<file path="config.mk">
export PLATFORM = ihp-sg13g2
export DESIGN_NAME = ram_arbiter2_flat
export DESIGN_NICKNAME = d
export VERILOG_FILES = /design/src/rtl/ram_arbiter2_pkg.sv /design/src/rtl/ram_arbiter2_if.sv /design/src/rtl/ram_arbiter2_rr.sv /design/src/rtl/ram_arbiter2.sv /design/src/flat_wrapper.sv
export SDC_FILE = /design/constraint.sdc
export NUM_CORES = 1
export LEC_CHECK = 0
export BUFFER_PORTS_ARGS = -buffer_cell sg13g2_buf_1
export CORE_AREA = 24 24 87 90
export CTS_CLUSTER_SIZE = 4
export DETAILED_ROUTE_END_ITERATION = 10
export DIE_AREA = 0 0 111 114
export GPL_TIMING_DRIVEN = 0
export PLACE_DENSITY_LB_ADDON = 0.25
export SYNTH_ARGS = -nofsm -noshare
export SYNTH_HDL_FRONTEND = slang
export SYNTH_SLANG_ARGS = --single-unit
</file>
<file path="constraint.sdc">
create_clock -name clk -period 1.09 [get_ports clk]
set_input_delay 0.0545 -clock clk [delete_from_list [all_inputs] [get_ports clk]]
set_output_delay 0.0545 -clock clk [all_outputs]
set_load 0.005 [all_outputs]
</file>
<file path="src/rtl/ram_arbiter2_pkg.sv">
// Shared defaults, requester ids and the read-tag type for the two-port RAM arbiter.
package ram_arb_pkg;

   localparam int DEF_AW      = 4;
   localparam int DEF_DW      = 4;
   localparam int DEF_RAM_LAT = 1;

   localparam logic REQ_HOST   = 1'b0;
   localparam logic REQ_ENGINE = 1'b1;

   typedef struct packed {
      logic valid;
      logic id;
   } rd_tag_t;

endpackage

</file>
<file path="src/rtl/ram_arbiter2_if.sv">
// Bus bundle joining the host, the pattern/scrub engine, the arbiter and the RAM port.
// Lock lines exist only when ARB_LOCK_EN is defined.
interface ram_arbiter2_if
   import ram_arb_pkg::*;
#(
   parameter int AW = DEF_AW,
   parameter int DW = DEF_DW
) ();

   logic          r0_req, r0_we, r0_gnt, r0_rvalid;
   logic [AW-1:0] r0_addr;
   logic [DW-1:0] r0_wdata, r0_rdata;
   logic          r1_req, r1_we, r1_gnt, r1_rvalid;
   logic [AW-1:0] r1_addr;
   logic [DW-1:0] r1_wdata, r1_rdata;
   logic          ram_we;
   logic [AW-1:0] ram_add;
   logic [DW-1:0] ram_data_in, ram_data_out;
`ifdef ARB_LOCK_EN
   logic          r0_lock, r1_lock;
`endif

   // Requesters plus the RAM macro side.
   modport master (
`ifdef ARB_LOCK_EN
      output r0_lock, r1_lock,
`endif
      output r0_req, r0_we, r0_addr, r0_wdata,
      output r1_req, r1_we, r1_addr, r1_wdata,
      input  r0_gnt, r0_rvalid, r0_rdata,
      input  r1_gnt, r1_rvalid, r1_rdata,
      input  ram_we, ram_add, ram_data_in,
      output ram_data_out
   );

   modport slave (
`ifdef ARB_LOCK_EN
      input  r0_lock, r1_lock,
`endif
      input  r0_req, r0_we, r0_addr, r0_wdata,
      input  r1_req, r1_we, r1_addr, r1_wdata,
      output r0_gnt, r0_rvalid, r0_rdata,
      output r1_gnt, r1_rvalid, r1_rdata,
      output ram_we, ram_add, ram_data_in,
      input  ram_data_out
   );

endinterface

</file>
<file path="src/rtl/ram_arbiter2_rr.sv">
// Two-way round-robin grant logic with the priority pointer (module rr_arbiter2).
// With ARB_LOCK_EN a granted requester holding lock keeps ownership.
module rr_arbiter2
   import ram_arb_pkg::*;
(
   input  logic       clk,
   input  logic       rst_n,
   input  logic [1:0] req_i,
`ifdef ARB_LOCK_EN
   input  logic [1:0] lock_i,
`endif
   output logic [1:0] gnt_o,
   output logic       winner_o
);

   logic prio_q, prio_d;
   logic anyGnt;
`ifdef ARB_LOCK_EN
   logic lockAct_q, lockAct_d, lockOwner_q, lockOwner_d;
`endif

   always_comb begin
      winner_o = prio_q;
      anyGnt   = 1'b0;
      gnt_o    = 2'b00;
      prio_d   = prio_q;
      if (req_i[0] && req_i[1]) begin
         winner_o = prio_q;
         anyGnt   = 1'b1;
      end else if (req_i[0]) begin
         winner_o = REQ_HOST;
         anyGnt   = 1'b1;
      end else if (req_i[1]) begin
         winner_o = REQ_ENGINE;
         anyGnt   = 1'b1;
      end
`ifdef ARB_LOCK_EN
      lockAct_d   = 1'b0;
      lockOwner_d = lockOwner_q;
      if (lockAct_q && req_i[lockOwner_q] && lock_i[lockOwner_q]) begin
         winner_o = lockOwner_q;
         anyGnt   = 1'b1;
      end
      if (anyGnt && lock_i[winner_o]) begin
         lockAct_d   = 1'b1;
         lockOwner_d = winner_o;
      end
`endif
      // Pointer always names the loser, so a lock holder leaves it parked on the other side.
      if (anyGnt) begin
         gnt_o[winner_o] = 1'b1;
         prio_d          = ~winner_o;
      end
   end

   always_ff @(posedge clk or negedge rst_n) begin
      if (!rst_n) begin
         prio_q      <= REQ_HOST;
`ifdef ARB_LOCK_EN
         lockAct_q   <= 1'b0;
         lockOwner_q <= REQ_HOST;
`endif
      end else begin
         prio_q      <= prio_d;
`ifdef ARB_LOCK_EN
         lockAct_q   <= lockAct_d;
         lockOwner_q <= lockOwner_d;
`endif
      end
   end

endmodule

</file>
<file path="src/rtl/ram_arbiter2.sv">
// Two-port arbiter/sequencer for the shared 16x4 synchronous-read RAM.
// Optional macro ARB_LOCK_EN adds locked ownership via r0_lock/r1_lock.
module ram_arbiter2
   import ram_arb_pkg::*;
#(
   parameter int AW      = DEF_AW,
   parameter int DW      = DEF_DW,
   parameter int RAM_LAT = DEF_RAM_LAT
) (
   input  logic           clk,
   input  logic           rst_n,
   ram_arbiter2_if.slave  bus
);

   logic [1:0]    gnt;
   logic          winner, anyGnt;
   logic          selWe;
   logic [AW-1:0] selAddr;
   logic [DW-1:0] selWdata;

   logic          ram_we_q, ram_we_d;
   logic [AW-1:0] ram_add_q, ram_add_d;
   logic [DW-1:0] ram_data_in_q, ram_data_in_d;
   logic [DW-1:0] rdata0_q, rdata0_d, rdata1_q, rdata1_d;
   rd_tag_t       tag_d;
   rd_tag_t       tag_q [0:RAM_LAT];

   rr_arbiter2 u_arb (
      .clk      (clk),
      .rst_n    (rst_n),
      .req_i    ({bus.r1_req, bus.r0_req}),
`ifdef ARB_LOCK_EN
      .lock_i   ({bus.r1_lock, bus.r0_lock}),
`endif
      .gnt_o    (gnt),
      .winner_o (winner)
   );

   assign anyGnt   = |gnt;
   assign selWe    = winner ? bus.r1_we    : bus.r0_we;
   assign selAddr  = winner ? bus.r1_addr  : bus.r0_addr;
   assign selWdata = winner ? bus.r1_wdata : bus.r0_wdata;

   always_comb begin
      ram_we_d      = 1'b0;
      ram_add_d     = ram_add_q;
      ram_data_in_d = ram_data_in_q;
      tag_d         = '0;
      if (anyGnt) begin
         ram_we_d      = selWe;
         ram_add_d     = selAddr;
         ram_data_in_d = selWdata;
         tag_d.valid   = ~selWe;
         tag_d.id      = winner;
      end
   end

   // Capture read data one stage before the tag reaches the end, so rvalid and rdata line up.
   always_comb begin
      rdata0_d = rdata0_q;
      rdata1_d = rdata1_q;
      if (tag_q[RAM_LAT-1].valid) begin
         if (tag_q[RAM_LAT-1].id == REQ_HOST) rdata0_d = bus.ram_data_out;
         else                                 rdata1_d = bus.ram_data_out;
      end
   end

   always_ff @(posedge clk or negedge rst_n) begin
      if (!rst_n) begin
         ram_we_q      <= 1'b0;
         ram_add_q     <= '0;
         ram_data_in_q <= '0;
         rdata0_q      <= '0;
         rdata1_q      <= '0;
         for (int i = 0; i <= RAM_LAT; i++) tag_q[i] <= '0;
      end else begin
         ram_we_q      <= ram_we_d;
         ram_add_q     <= ram_add_d;
         ram_data_in_q <= ram_data_in_d;
         rdata0_q      <= rdata0_d;
         rdata1_q      <= rdata1_d;
         tag_q[0]      <= tag_d;
         for (int i = 1; i <= RAM_LAT; i++) tag_q[i] <= tag_q[i-1];
      end
   end

   assign bus.r0_gnt      = gnt[0];
   assign bus.r1_gnt      = gnt[1];
   assign bus.ram_we      = ram_we_q;
   assign bus.ram_add     = ram_add_q;
   assign bus.ram_data_in = ram_data_in_q;
   assign bus.r0_rdata    = rdata0_q;
   assign bus.r1_rdata    = rdata1_q;
   assign bus.r0_rvalid   = tag_q[RAM_LAT].valid && (tag_q[RAM_LAT].id == REQ_HOST);
   assign bus.r1_rvalid   = tag_q[RAM_LAT].valid && (tag_q[RAM_LAT].id == REQ_ENGINE);

endmodule

</file>
<file path="src/flat_wrapper.sv">
// flat-port wrapper written by rule: the top's interface ports become plain ports
module ram_arbiter2_flat import ram_arb_pkg::*;
#(
   parameter int AW      = DEF_AW,
   parameter int DW      = DEF_DW,
   parameter int RAM_LAT = DEF_RAM_LAT
)
  (clk, rst_n, bus_r0_req, bus_r0_we, bus_r0_addr, bus_r0_wdata, bus_r1_req, bus_r1_we, bus_r1_addr, bus_r1_wdata, bus_r0_gnt, bus_r0_rvalid, bus_r0_rdata, bus_r1_gnt, bus_r1_rvalid, bus_r1_rdata, bus_ram_we, bus_ram_add, bus_ram_data_in, bus_ram_data_out);
  ram_arbiter2_if #(.AW(AW), .DW(DW)) bus_i ();
  input  logic clk;
  input  logic rst_n;
  input wire logic [$bits(bus_i.r0_req)-1:0] bus_r0_req;
  input wire logic [$bits(bus_i.r0_we)-1:0] bus_r0_we;
  input wire logic [$bits(bus_i.r0_addr)-1:0] bus_r0_addr;
  input wire logic [$bits(bus_i.r0_wdata)-1:0] bus_r0_wdata;
  input wire logic [$bits(bus_i.r1_req)-1:0] bus_r1_req;
  input wire logic [$bits(bus_i.r1_we)-1:0] bus_r1_we;
  input wire logic [$bits(bus_i.r1_addr)-1:0] bus_r1_addr;
  input wire logic [$bits(bus_i.r1_wdata)-1:0] bus_r1_wdata;
  output wire logic [$bits(bus_i.r0_gnt)-1:0] bus_r0_gnt;
  output wire logic [$bits(bus_i.r0_rvalid)-1:0] bus_r0_rvalid;
  output wire logic [$bits(bus_i.r0_rdata)-1:0] bus_r0_rdata;
  output wire logic [$bits(bus_i.r1_gnt)-1:0] bus_r1_gnt;
  output wire logic [$bits(bus_i.r1_rvalid)-1:0] bus_r1_rvalid;
  output wire logic [$bits(bus_i.r1_rdata)-1:0] bus_r1_rdata;
  output wire logic [$bits(bus_i.ram_we)-1:0] bus_ram_we;
  output wire logic [$bits(bus_i.ram_add)-1:0] bus_ram_add;
  output wire logic [$bits(bus_i.ram_data_in)-1:0] bus_ram_data_in;
  input wire logic [$bits(bus_i.ram_data_out)-1:0] bus_ram_data_out;
  assign bus_i.r0_req = bus_r0_req;
  assign bus_i.r0_we = bus_r0_we;
  assign bus_i.r0_addr = bus_r0_addr;
  assign bus_i.r0_wdata = bus_r0_wdata;
  assign bus_i.r1_req = bus_r1_req;
  assign bus_i.r1_we = bus_r1_we;
  assign bus_i.r1_addr = bus_r1_addr;
  assign bus_i.r1_wdata = bus_r1_wdata;
  assign bus_r0_gnt = bus_i.r0_gnt;
  assign bus_r0_rvalid = bus_i.r0_rvalid;
  assign bus_r0_rdata = bus_i.r0_rdata;
  assign bus_r1_gnt = bus_i.r1_gnt;
  assign bus_r1_rvalid = bus_i.r1_rvalid;
  assign bus_r1_rdata = bus_i.r1_rdata;
  assign bus_ram_we = bus_i.ram_we;
  assign bus_ram_add = bus_i.ram_add;
  assign bus_ram_data_in = bus_i.ram_data_in;
  assign bus_i.ram_data_out = bus_ram_data_out;
  ram_arbiter2 #(.AW(AW), .DW(DW), .RAM_LAT(RAM_LAT)) u_core (.clk(clk), .rst_n(rst_n), .bus(bus_i));
endmodule
</file>
<file path="ihp-sg13g2_excerpts/config.mk">
# From ihp-sg13g2/config.mk (excerpt)
# The design's config.mk overrides what is set with ?=.
export DONT_USE_CELLS += \
sg13g2_lgcp_1 \
sg13g2_sighold \
sg13g2_slgcp_1 \
sg13g2_dfrbp_2
export IO_PLACER_V ?= Metal2
export IO_PLACER_H ?= Metal3
export MIN_ROUTING_LAYER    ?= Metal2
export MAX_ROUTING_LAYER    ?= Metal5
</file>
<file path="ihp-sg13g2_excerpts/tech.lef">
# From ihp-sg13g2/lef/sg13g2_tech.lef (excerpt)
LAYER Metal2
  TYPE ROUTING ;
  DIRECTION VERTICAL ;
  PITCH 0.48 ;
  WIDTH 0.20 ;
END Metal2
LAYER Metal3
  TYPE ROUTING ;
  DIRECTION HORIZONTAL ;
  PITCH 0.42 ;
  WIDTH 0.20 ;
END Metal3
LAYER Metal4
  TYPE ROUTING ;
  DIRECTION VERTICAL ;
  PITCH 0.48 ;
  WIDTH 0.20 ;
END Metal4
LAYER Metal5
  TYPE ROUTING ;
  DIRECTION HORIZONTAL ;
  PITCH 0.42 ;
  WIDTH 0.20 ;
END Metal5
# From ihp-sg13g2/lef/sg13g2_stdcell.lef (excerpt)
SITE CoreSite
  CLASS CORE ;
  SIZE 0.48 BY 3.78 ;
END CoreSite
</file>
<file path="ihp-sg13g2_excerpts/setRC.tcl">
# From ihp-sg13g2/setRC.tcl (excerpt)
# kohm/um and pF/um, for estimates until the routed wires are extracted.
set_layer_rc -layer Metal2 -resistance 2.53519E-03 -capacitance 1.69121E-04
set_layer_rc -layer Metal3 -resistance 1.54329E-03 -capacitance 1.82832E-04
set_layer_rc -layer Metal4 -resistance 6.31424E-04 -capacitance 1.66454E-04
set_layer_rc -layer Metal5 -resistance 6.84051E-04 -capacitance 8.57431E-05
set_wire_rc -signal -resistance 2.07259E-03 -capacitance 1.73072E-04
set_wire_rc -clock -resistance 2.48603E-03 -capacitance 1.44812E-04
</file>
<file path="ihp-sg13g2_excerpts/cells.lib">
/* Excerpt of the cell library that the flow read, with its values unchanged. It holds, for a
   selection of cell families, the type with the most instances after synthesis. It also covers part
   of the worst setup path after layout. Some of that path's arcs have their delay table, with only
   the index points near the path's slews and loads. Of an arc's conditions, only those that set its
   delay on the path are kept. Other cells, attributes and tables are omitted. */
/* ihp-sg13g2/lib/sg13g2_stdcell_typ_1p20V_25C.lib */
library (sg13g2_stdcell_typ_1p20V_25C) {
  delay_model : table_lookup;
  capacitive_load_unit (1,pf);
  leakage_power_unit : "1pW";
  time_unit : "1ns";
  voltage_unit : "1V";
  nom_temperature : 25;
  nom_voltage : 1.2;
  operating_conditions (sg13g2_stdcell_typ_1p20V_25C) {
    process : 1;
    temperature : 25;
    voltage : 1.2;
  }
  lu_table_template (TIMING_DELAY_7x7ds1) {
    variable_1 : input_net_transition;
    variable_2 : total_output_net_capacitance;
  }
  cell (sg13g2_a221oi_1) {
    area : 14.5152;
    cell_leakage_power : 157.856;
    pin (Y) {
      direction : "output";
      function : "!((A1*A2)+(B1*B2)+C1)";
      timing () {
        related_pin : "A2";
        timing_sense : negative_unate;
        timing_type : combinational;
        when : "(A1 * B1 * !B2 * !C1)";
        cell_rise (TIMING_DELAY_7x7ds1) {
          index_1 ("0.0966, 0.174");
          index_2 ("0.001, 0.0234");
          values ( \
            "0.148888, 0.349803", \
            "0.16945, 0.373222" \
          );
        }
      }
    }
    pin (A1) {
      direction : "input";
      capacitance : 0.00296655;
    }
    pin (A2) {
      direction : "input";
      capacitance : 0.00300247;
    }
    pin (B1) {
      direction : "input";
      capacitance : 0.00292453;
    }
    pin (B2) {
      direction : "input";
      capacitance : 0.00302059;
    }
    pin (C1) {
      direction : "input";
      capacitance : 0.0028559;
    }
  }
  cell (sg13g2_and2_1) {
    area : 9.072;
    pin (X) {
      direction : "output";
      function : "(A*B)";
      timing () {
        related_pin : "B";
        timing_sense : positive_unate;
        timing_type : combinational;
        cell_fall (TIMING_DELAY_7x7ds1) {
          index_1 ("0.0966, 0.174, 0.3294");
          index_2 ("0.001, 0.0234, 0.039");
          values ( \
            "0.0973659, 0.155017, 0.190214", \
            "0.120862, 0.179861, 0.215178", \
            "0.154212, 0.216689, 0.252002" \
          );
        }
      }
    }
    pin (A) {
      direction : "input";
      capacitance : 0.00254256;
    }
    pin (B) {
      direction : "input";
      capacitance : 0.00253612;
    }
  }
  cell (sg13g2_buf_1) {
    area : 7.2576;
    pin (X) {
      direction : "output";
      function : "A";
      timing () {
        related_pin : "A";
        timing_sense : positive_unate;
        timing_type : combinational;
        cell_fall (TIMING_DELAY_7x7ds1) {
          index_1 ("0.0186, 0.0966");
          index_2 ("0.001, 0.0234, 0.039");
          values ( \
            "0.0526983, 0.107891, 0.142774", \
            "0.0854813, 0.142136, 0.177085" \
          );
        }
      }
    }
    pin (A) {
      direction : "input";
      capacitance : 0.00226339;
    }
  }
  cell (sg13g2_buf_4) {
    area : 14.5152;
    pin (X) {
      direction : "output";
      function : "A";
      timing () {
        related_pin : "A";
        timing_sense : positive_unate;
        timing_type : combinational;
        cell_fall (TIMING_DELAY_7x7ds1) {
          index_1 ("0.0186, 0.0966");
          index_2 ("0.001, 0.0936");
          values ( \
            "0.0624446, 0.126646", \
            "0.0998451, 0.165055" \
          );
        }
      }
    }
    pin (A) {
      direction : "input";
      capacitance : 0.00370215;
    }
  }
  cell (sg13g2_dfrbpq_1) {
    area : 48.9888;
    cell_leakage_power : 510.516;
    pin (Q) {
      direction : "output";
      function : "IQ";
      timing () {
        related_pin : "CLK";
        timing_sense : non_unate;
        timing_type : rising_edge;
        cell_rise (TIMING_DELAY_7x7ds1) {
          index_1 ("0.0186, 0.0966, 0.174");
          index_2 ("0.001, 0.0234");
          values ( \
            "0.156312, 0.221556", \
            "0.193883, 0.259702", \
            "0.219552, 0.28525" \
          );
        }
      }
    }
    pin (CLK) {
      direction : "input";
      capacitance : 0.00276968;
    }
    pin (D) {
      direction : "input";
      capacitance : 0.00141962;
    }
    pin (RESET_B) {
      direction : "input";
      capacitance : 0.00508666;
    }
    ff (IQ,IQN) {
      clear : "RESET_B'";
      clocked_on : "CLK";
      next_state : "D";
    }
  }
  cell (sg13g2_inv_1) {
    area : 5.4432;
    cell_leakage_power : 63.0032;
    pin (Y) {
      direction : "output";
      function : "!(A)";
    }
    pin (A) {
      direction : "input";
      capacitance : 0.00286745;
    }
  }
  cell (sg13g2_mux2_1) {
    area : 18.144;
    cell_leakage_power : 246.339;
    pin (X) {
      direction : "output";
      function : "(!S*A0)+(S*A1)";
    }
    pin (A0) {
      direction : "input";
      capacitance : 0.00278055;
    }
    pin (A1) {
      direction : "input";
      capacitance : 0.00288461;
    }
    pin (S) {
      direction : "input";
      capacitance : 0.00505031;
    }
  }
  cell (sg13g2_nand2_2) {
    area : 10.8864;
    pin (Y) {
      direction : "output";
      function : "!(A*B)";
      timing () {
        related_pin : "B";
        timing_sense : negative_unate;
        timing_type : combinational;
        cell_fall (TIMING_DELAY_7x7ds1) {
          index_1 ("0.0186, 0.0966, 0.174");
          index_2 ("0.001, 0.0468");
          values ( \
            "0.0335398, 0.133185", \
            "0.0573555, 0.170153", \
            "0.0707263, 0.201703" \
          );
        }
      }
    }
    pin (A) {
      direction : "input";
      capacitance : 0.00559162;
    }
    pin (B) {
      direction : "input";
      capacitance : 0.00571313;
    }
  }
  cell (sg13g2_nor2_1) {
    area : 7.2576;
    cell_leakage_power : 82.9235;
    pin (Y) {
      direction : "output";
      function : "!(A+B)";
    }
    pin (A) {
      direction : "input";
      capacitance : 0.00304068;
    }
    pin (B) {
      direction : "input";
      capacitance : 0.00291906;
    }
  }
}
</file>
# Yosys cells after proc, flatten, opt, wreduce, memory -nomap -nowiden
# Index checks and enable logic that the tools add are counted.
dict set report word_totals {
  word_cells 37
  out_inout_bits 21
  reg_bits 22
}
dict set report op_classes {
  reduce_logical 7
  bitwise 4
  order_cmp 2
  muxes 14
}
# cell count
set op_table {}
lappend op_table {{1-bit two-way mux} 9}
lappend op_table {{4-bit two-way mux} 2}
lappend op_table {{1-bit logical AND} 4}
lappend op_table {{2-bit two-way mux} 2}
lappend op_table {{1-bit NOT} 4}
lappend op_table {{2-bit AND reduction} 2}
lappend op_table {{1-bit by 2-bit less-than comparator with 1-bit output (second input constant)} 1}
lappend op_table {{2-bit OR reduction} 1}
lappend op_table {{1-bit demux with 1-bit select} 1}
lappend op_table {{1-bit greater-or-equal comparator (second input constant)} 1}

# Depth between registers and ports, before layout
dict set report depth {
  ltp_word 10
  ltp_mapped 4
}

# By module
# Synthesis repeated with hierarchy kept, for this count alone.
dict set report unflattened {
  hier_cells 65
  area_unflattened_um2 1750.9
}
# mod n_inst area_per_inst_um2 cells_each seq_area_each_um2
set by_module_without_submodules {}
lappend by_module_without_submodules {ram_arbiter2 1 1627.5 56 1028.8}
lappend by_module_without_submodules {rr_arbiter2 1 123.4 9 49.0}

# Least setup slack after synthesis
# Ideal clock, no wire load.
dict set report synth_timing {
  path_kind {reg2reg}
  start {reg u_core.u_arb.prio_q}
  end {reg u_core.ram_add_q[0] (netlist: u_core.bus.ram_add[0])}
  stages_incl_launch_ff 5
  t_arrival_ns 0.574
  required_time_ns 0.952
  synth_period_minus_slack_ns 0.712
  setup_slack_ns 0.378
  setup_time_ns 0.138
  path_buffers 1
  cell_sequence {dfrbpq_1 nand2_2 and2_1 buf_4 a221oi_1}
}
dict set report synth_between {
  elab_chain_cells 9
  elab_cells_between_ends 11
}
# element line
set synth_lines {}
lappend synth_lines {{start: declaration} ram_arbiter2_rr.sv:16} ;# logic prio_q, prio_d;
lappend synth_lines {{start signal: assignment} ram_arbiter2_rr.sv:64} ;# prio_q <= prio_d;
lappend synth_lines {{1-bit two-way mux} ram_arbiter2_rr.sv:33} ;# end else if (req_i[1]) begin
lappend synth_lines {{1-bit two-way mux} ram_arbiter2_rr.sv:30} ;# end else if (req_i[0]) begin
lappend synth_lines {{1-bit two-way mux (*)} ram_arbiter2_rr.sv:27} ;# if (req_i[0] && req_i[1]) begin
lappend synth_lines {{1-bit by 2-bit less-than comparator with 1-bit output (implied by the code) or 1-bit greater-or-equal comparator (tied branches)} ram_arbiter2_rr.sv:51} ;# gnt_o[winner_o] = 1'b1;
lappend synth_lines {{1-bit logical AND (implied by the code)} ram_arbiter2_rr.sv:51}
lappend synth_lines {{1-bit two-way mux (implied by the code)} ram_arbiter2_rr.sv:51}
lappend synth_lines {{1-bit demux with 1-bit select (*)} ram_arbiter2_rr.sv:51}
lappend synth_lines {{2-bit two-way mux (*)} ram_arbiter2_rr.sv:50} ;# if (anyGnt) begin
lappend synth_lines {{named net bus_r0_gnt} flat_wrapper.sv:20} ;# output wire logic [$bits(bus_i.r0_gnt)-1:0] bus_r0_gnt;
lappend synth_lines {{2-bit OR reduction (*)} ram_arbiter2.sv:39} ;# assign anyGnt = |gnt;
lappend synth_lines {{end signal: assignment} ram_arbiter2.sv:78} ;# ram_add_q <= ram_add_d;
lappend synth_lines {{end: declaration} ram_arbiter2.sv:22} ;# logic [AW-1:0] ram_add_q, ram_add_d;
# The timed path passes the listed nets; every way through them passes the cells marked *.
# A chain may end at the register's enable or synchronous reset.

# Worst setup path after layout
dict set report layout_timing {
  start {reg u_core.u_arb.prio_q}
  end {reg u_core.ram_add_q[0] (netlist: u_core.bus.ram_add[0])}
}
dict set report layout_between {
  elab_chain_cells 9
  elab_cells_between_ends 11
}
# element line
set layout_lines {}
lappend layout_lines {{1-bit two-way mux} ram_arbiter2_rr.sv:33}
lappend layout_lines {{1-bit two-way mux} ram_arbiter2_rr.sv:30}
lappend layout_lines {{1-bit two-way mux (*)} ram_arbiter2_rr.sv:27}
lappend layout_lines {{1-bit by 2-bit less-than comparator with 1-bit output (implied by the code) or 1-bit greater-or-equal comparator (tied branches)} ram_arbiter2_rr.sv:51}
lappend layout_lines {{1-bit logical AND (implied by the code)} ram_arbiter2_rr.sv:51}
lappend layout_lines {{1-bit two-way mux (implied by the code)} ram_arbiter2_rr.sv:51}
lappend layout_lines {{1-bit demux with 1-bit select} ram_arbiter2_rr.sv:51}
lappend layout_lines {{2-bit two-way mux} ram_arbiter2_rr.sv:50}
lappend layout_lines {{2-bit OR reduction} ram_arbiter2.sv:39}
# Every way passes the cells marked *; elsewhere a longest branch is shown, timed or not.

# Cells and area after synthesis, for the excerpt's cell types
# cell count total_area_um2
set synth_cells_by_type {}
lappend synth_cells_by_type {dfrbpq_1 22 1077.8}
lappend synth_cells_by_type {inv_1 17 92.5}
lappend synth_cells_by_type {mux2_1 8 145.2}
lappend synth_cells_by_type {a221oi_1 8 116.1}
lappend synth_cells_by_type {nor2_1 8 58.1}
lappend synth_cells_by_type {and2_1 2 18.1}
lappend synth_cells_by_type {buf_4 1 14.5}
lappend synth_cells_by_type {nand2_2 1 10.9}
lappend synth_cells_by_type {{other types (8)} 17 154.2}
lappend synth_cells_by_type {{all cells} 84 1687.4}

# Slew, load and delay along the final worst setup path
# Extracted parasitics: loads include the wires, and delays are computed at the effective capacitance, not at the whole load.
dict set report layout_path_start {
  path_kind {reg2reg}
  launch_clk_at_ns 0.2014
}
# cell arc edge_in_out input_wire_delay_ns input_transition_ns fanout output_load_pF arc_delay_ns out_arrival_ns
set layout_arcs {}
lappend layout_arcs {dfrbpq_1 CLK->Q rise->rise 0.0000 0.0734 3 0.0154 0.2247 0.4261}
lappend layout_arcs {nand2_2 B->Y rise->fall 0.0002 0.0707 7 0.0305 0.1192 0.5455}
lappend layout_arcs {and2_1 B->X fall->fall 0.0001 0.1221 1 0.0045 0.1142 0.6599}
lappend layout_arcs {buf_4 A->X fall->fall 0.0000 0.0275 2 0.0095 0.0726 0.7325}
lappend layout_arcs {buf_1 A->X fall->fall 0.0000 0.0226 8 0.0374 0.1405 0.8730}
lappend layout_arcs {a221oi_1 A2->Y fall->rise 0.0002 0.1208 1 0.0030 0.1732 1.0464}
dict set report layout_path_end {
  t_arrival_ns 1.0464
  required_time_ns 1.1473
  setup_slack_ns 0.1010
}

==> results by group <==
Run status
  • Status: complete, no violations

Route
  • DR vias/cell: 5.08
  • Via count: 731
  • DRC errors left: 0
  • Wire per inst: 26.2 microns
  • Final ANT Viol Nets: 0
  • Final WL: 3770 microns
  • Detailed Routing Iterations Pass 1: 4
  • Initial DRC count: 55

Floorplanning
  • Die Y-Extent: 114 microns
  • Die area: 12700 sq um
  • Site Rows: 16
  • Core Area: 3800 sq um
  • Io pins: 47
  • Tap Cells: 0
  • Die Wd: 111 microns
  • Initial Utilization: 44.4%

Placed design
  • Port bufs: 46
  • Placed cell areas: 2060 sq um
  • HPWL after detailed placement: 3210 microns
  • Routability congestion estimate from global placement: 0.544

Synthesis
  • Syn Std Cell Area: 1690 sq um
  • Top post-synthesis cells by area: dfrbpq_1 (64%), mux2_1 (8.6%), a221oi_1 (6.9%)
  • Netlist cell types: 16
  • Primary FF master, synth: dfrbpq_1
  • Post-Syn Nets: 110
  • Cell taking the most area after synthesis: dfrbpq_1
  • Yosys top cell area share: 63.9%
  • Syn avg cell area: 20.1 sq um
  • Synth Register Bits: 22
  • Cells after Synth: 84
  • Syn. warnings: 1
  • Register area share after synthesis: 63.9%

Cells and area
  • # diodes: 0
  • Most frequent cells in the layout: buf_1 (52), dfrbpq_1 (22), inv_1 (19)
  • Fin nets: 170
  • Fin area: 2140 sq um
  • Commonest non-fill, non-tap cell in the layout: buf_1
  • Share of cells above drive strength 1: 4.86%
  • Layout area overhead: 26.7%
  • Post-layout util: 56.2%
  • Fill cells: 214

Worst hold path
  • Min-Delay Path Depth: 3
  • Worst hold path type: in2reg

Global routing
  • Metal3 Use GR: 7.02%
  • GR peak layer: Metal2
  • Pin count of the biggest net entering global routing: 9
  • GR Metal4 Demand/Resource: 0%
  • First-pass GRT wire length: 5580 microns
  • Antenna violations before repair: 0
  • Metal2 Track Usage GR: 10.8%
  • Vias in the first global route: 807
  • Overall routing resource usage: 4.32%
  • Total gr overflow: 0

Clock tree
  • Cts bufs inserted: 5
  • CTS sink count: 22
  • Clk Latency, worst-skew pair: 0.20 ns
  • CTS clk-pin slew, worst paths: 0.07 ns
  • CTS HTree Levels: 2
  • CTS tree: built
  • Post-CTS sizing: 0
  • Clk buf depth: 2
  • Postcts setup bufs: 0
  • Cts hold-fix bufs: 1
  • Clock root cell: buf_2

Worst setup path
  • Worst Path Arrival: 1.05 ns
  • CP max FO: 8
  • Worst setup SP type: flop
  • Kind of critical path: reg2reg
  • Reg2reg path depth: 5
  • Critical Path RT: 1.15 ns
  • Worst Setup End Kind: flop

Flow run
  • # Max-Cap Violations: 0

Timing
  • Setup-failing EPs final: 0
  • Hold Vio Cnt, Final: 0
  • Setup Total Neg Slack: 0 ns
  • Clk_skew: 0.0146 ns
  • Min Tclk post-route: 0.989 ns
  • Fin crit share: 90.7%
  • Max-fanout violation count: 0
  • Relative slew slack: 90.7%
  • F_max: 1.01 GHz
  • Measured slew at the worst slew-check pin: 0.233 ns
  • WHS: 0.0113 ns
  • Final Max Slew Viols: 0
  • RSZ-0062 raised after global routing: no

Pwr
  • Leakage: 0.113 uW
  • Peak supply drop: 3.94 mV
  • Total power: 1790 uW
  • PwrDens: 838 nW/um^2
-- final cells by class --
type                       count  area (sq um)  area share [%]
buffer                         1          14.5           0.679
multi-input combinational     44           503            23.5
sequential                    22          1080            50.4
timing repair buffer          53           394            18.4
inverter                      17          92.5            4.33
clock inverter                 2          10.9           0.509
clock buffer                   5          45.4            2.12
-- metal layers --
metal,routed length (microns),up-vias
Metal1,-,417
Metal2,2030,314
Metal3,1730,0
Metal4,0,0
Metal5,0,-
-- power by group --
part / internal, uW / switching [uW]
Clock: 97.3 / 171
Combinational: 133 / 115
Sequential: 1240 / 39.7
Total: 1470 / 325
-- path summary, 6_finish.rpt --
kind | from | end | slack [ns]
min reg2reg | u_core.tag_q[2] | u_core.tag_q[0] | 0.23
min in group asynchronous | rst_n | u_core.bus.ram_data_in[2] | 0.12
max | u_core.u_arb.prio_q | u_core.bus.ram_add[0] | 0.10
max reg2reg | u_core.u_arb.prio_q | u_core.bus.ram_add[0] | 0.10
min | bus_r0_wdata[1] | u_core.bus.ram_data_in[1] | 0.01
max in group asynchronous | rst_n | u_core.bus.ram_add[0] | 0.67
-- critical path, stage by stage, from the launching register on --
cell and delay (ns):
dfrbpq_1 0.22, nand2_2 0.12, and2_1 0.11, buf_4 0.07, buf_1 0.14, a221oi_1 0.17
-- cells in the mapped netlist (2+ instances only) --
cell type  number
dfrbpq_1       22
inv_1          17
a221oi_1        8
mux2_1          8
nor2_1          8
nor2b_1         5
a21oi_1         3
o21ai_1         3
and2_1          2
nand2_1         2
-- through the flow --
step	setup WS, ns	cells
final	0.101	144
after global routing	0.0338	144
after CTS	0.0987	144
after detailed placement	0.00199	136
after global placement	0.242	130
after floorplan	0.378	84
-- kinds of logic (layout without fill, tap and decap cells) --
logic type             after synthesis  after routing  synth area share (%)
multiplexers                         8              8                  8.60
buffers and inverters               18             78                  6.34
flip-flops                          22             22                  63.9
AO/OA/AOI/OAI                       14             14                  10.1
AND/OR/NAND/NOR                     22             22                  11.1
-- state kept, by name, summed over array words and instances, names as in the netlist --
signal	flops
u_core.u_arb.prio_q	1
u_core.bus.ram_data_in	4
u_core.bus.ram_add	4
u_core.bus.ram_we	1
u_core.bus.r1_rdata	4
u_core.tag_q	4
u_core.bus.r0_rdata	4
Note: power is estimated with default switching activity, not from simulation.
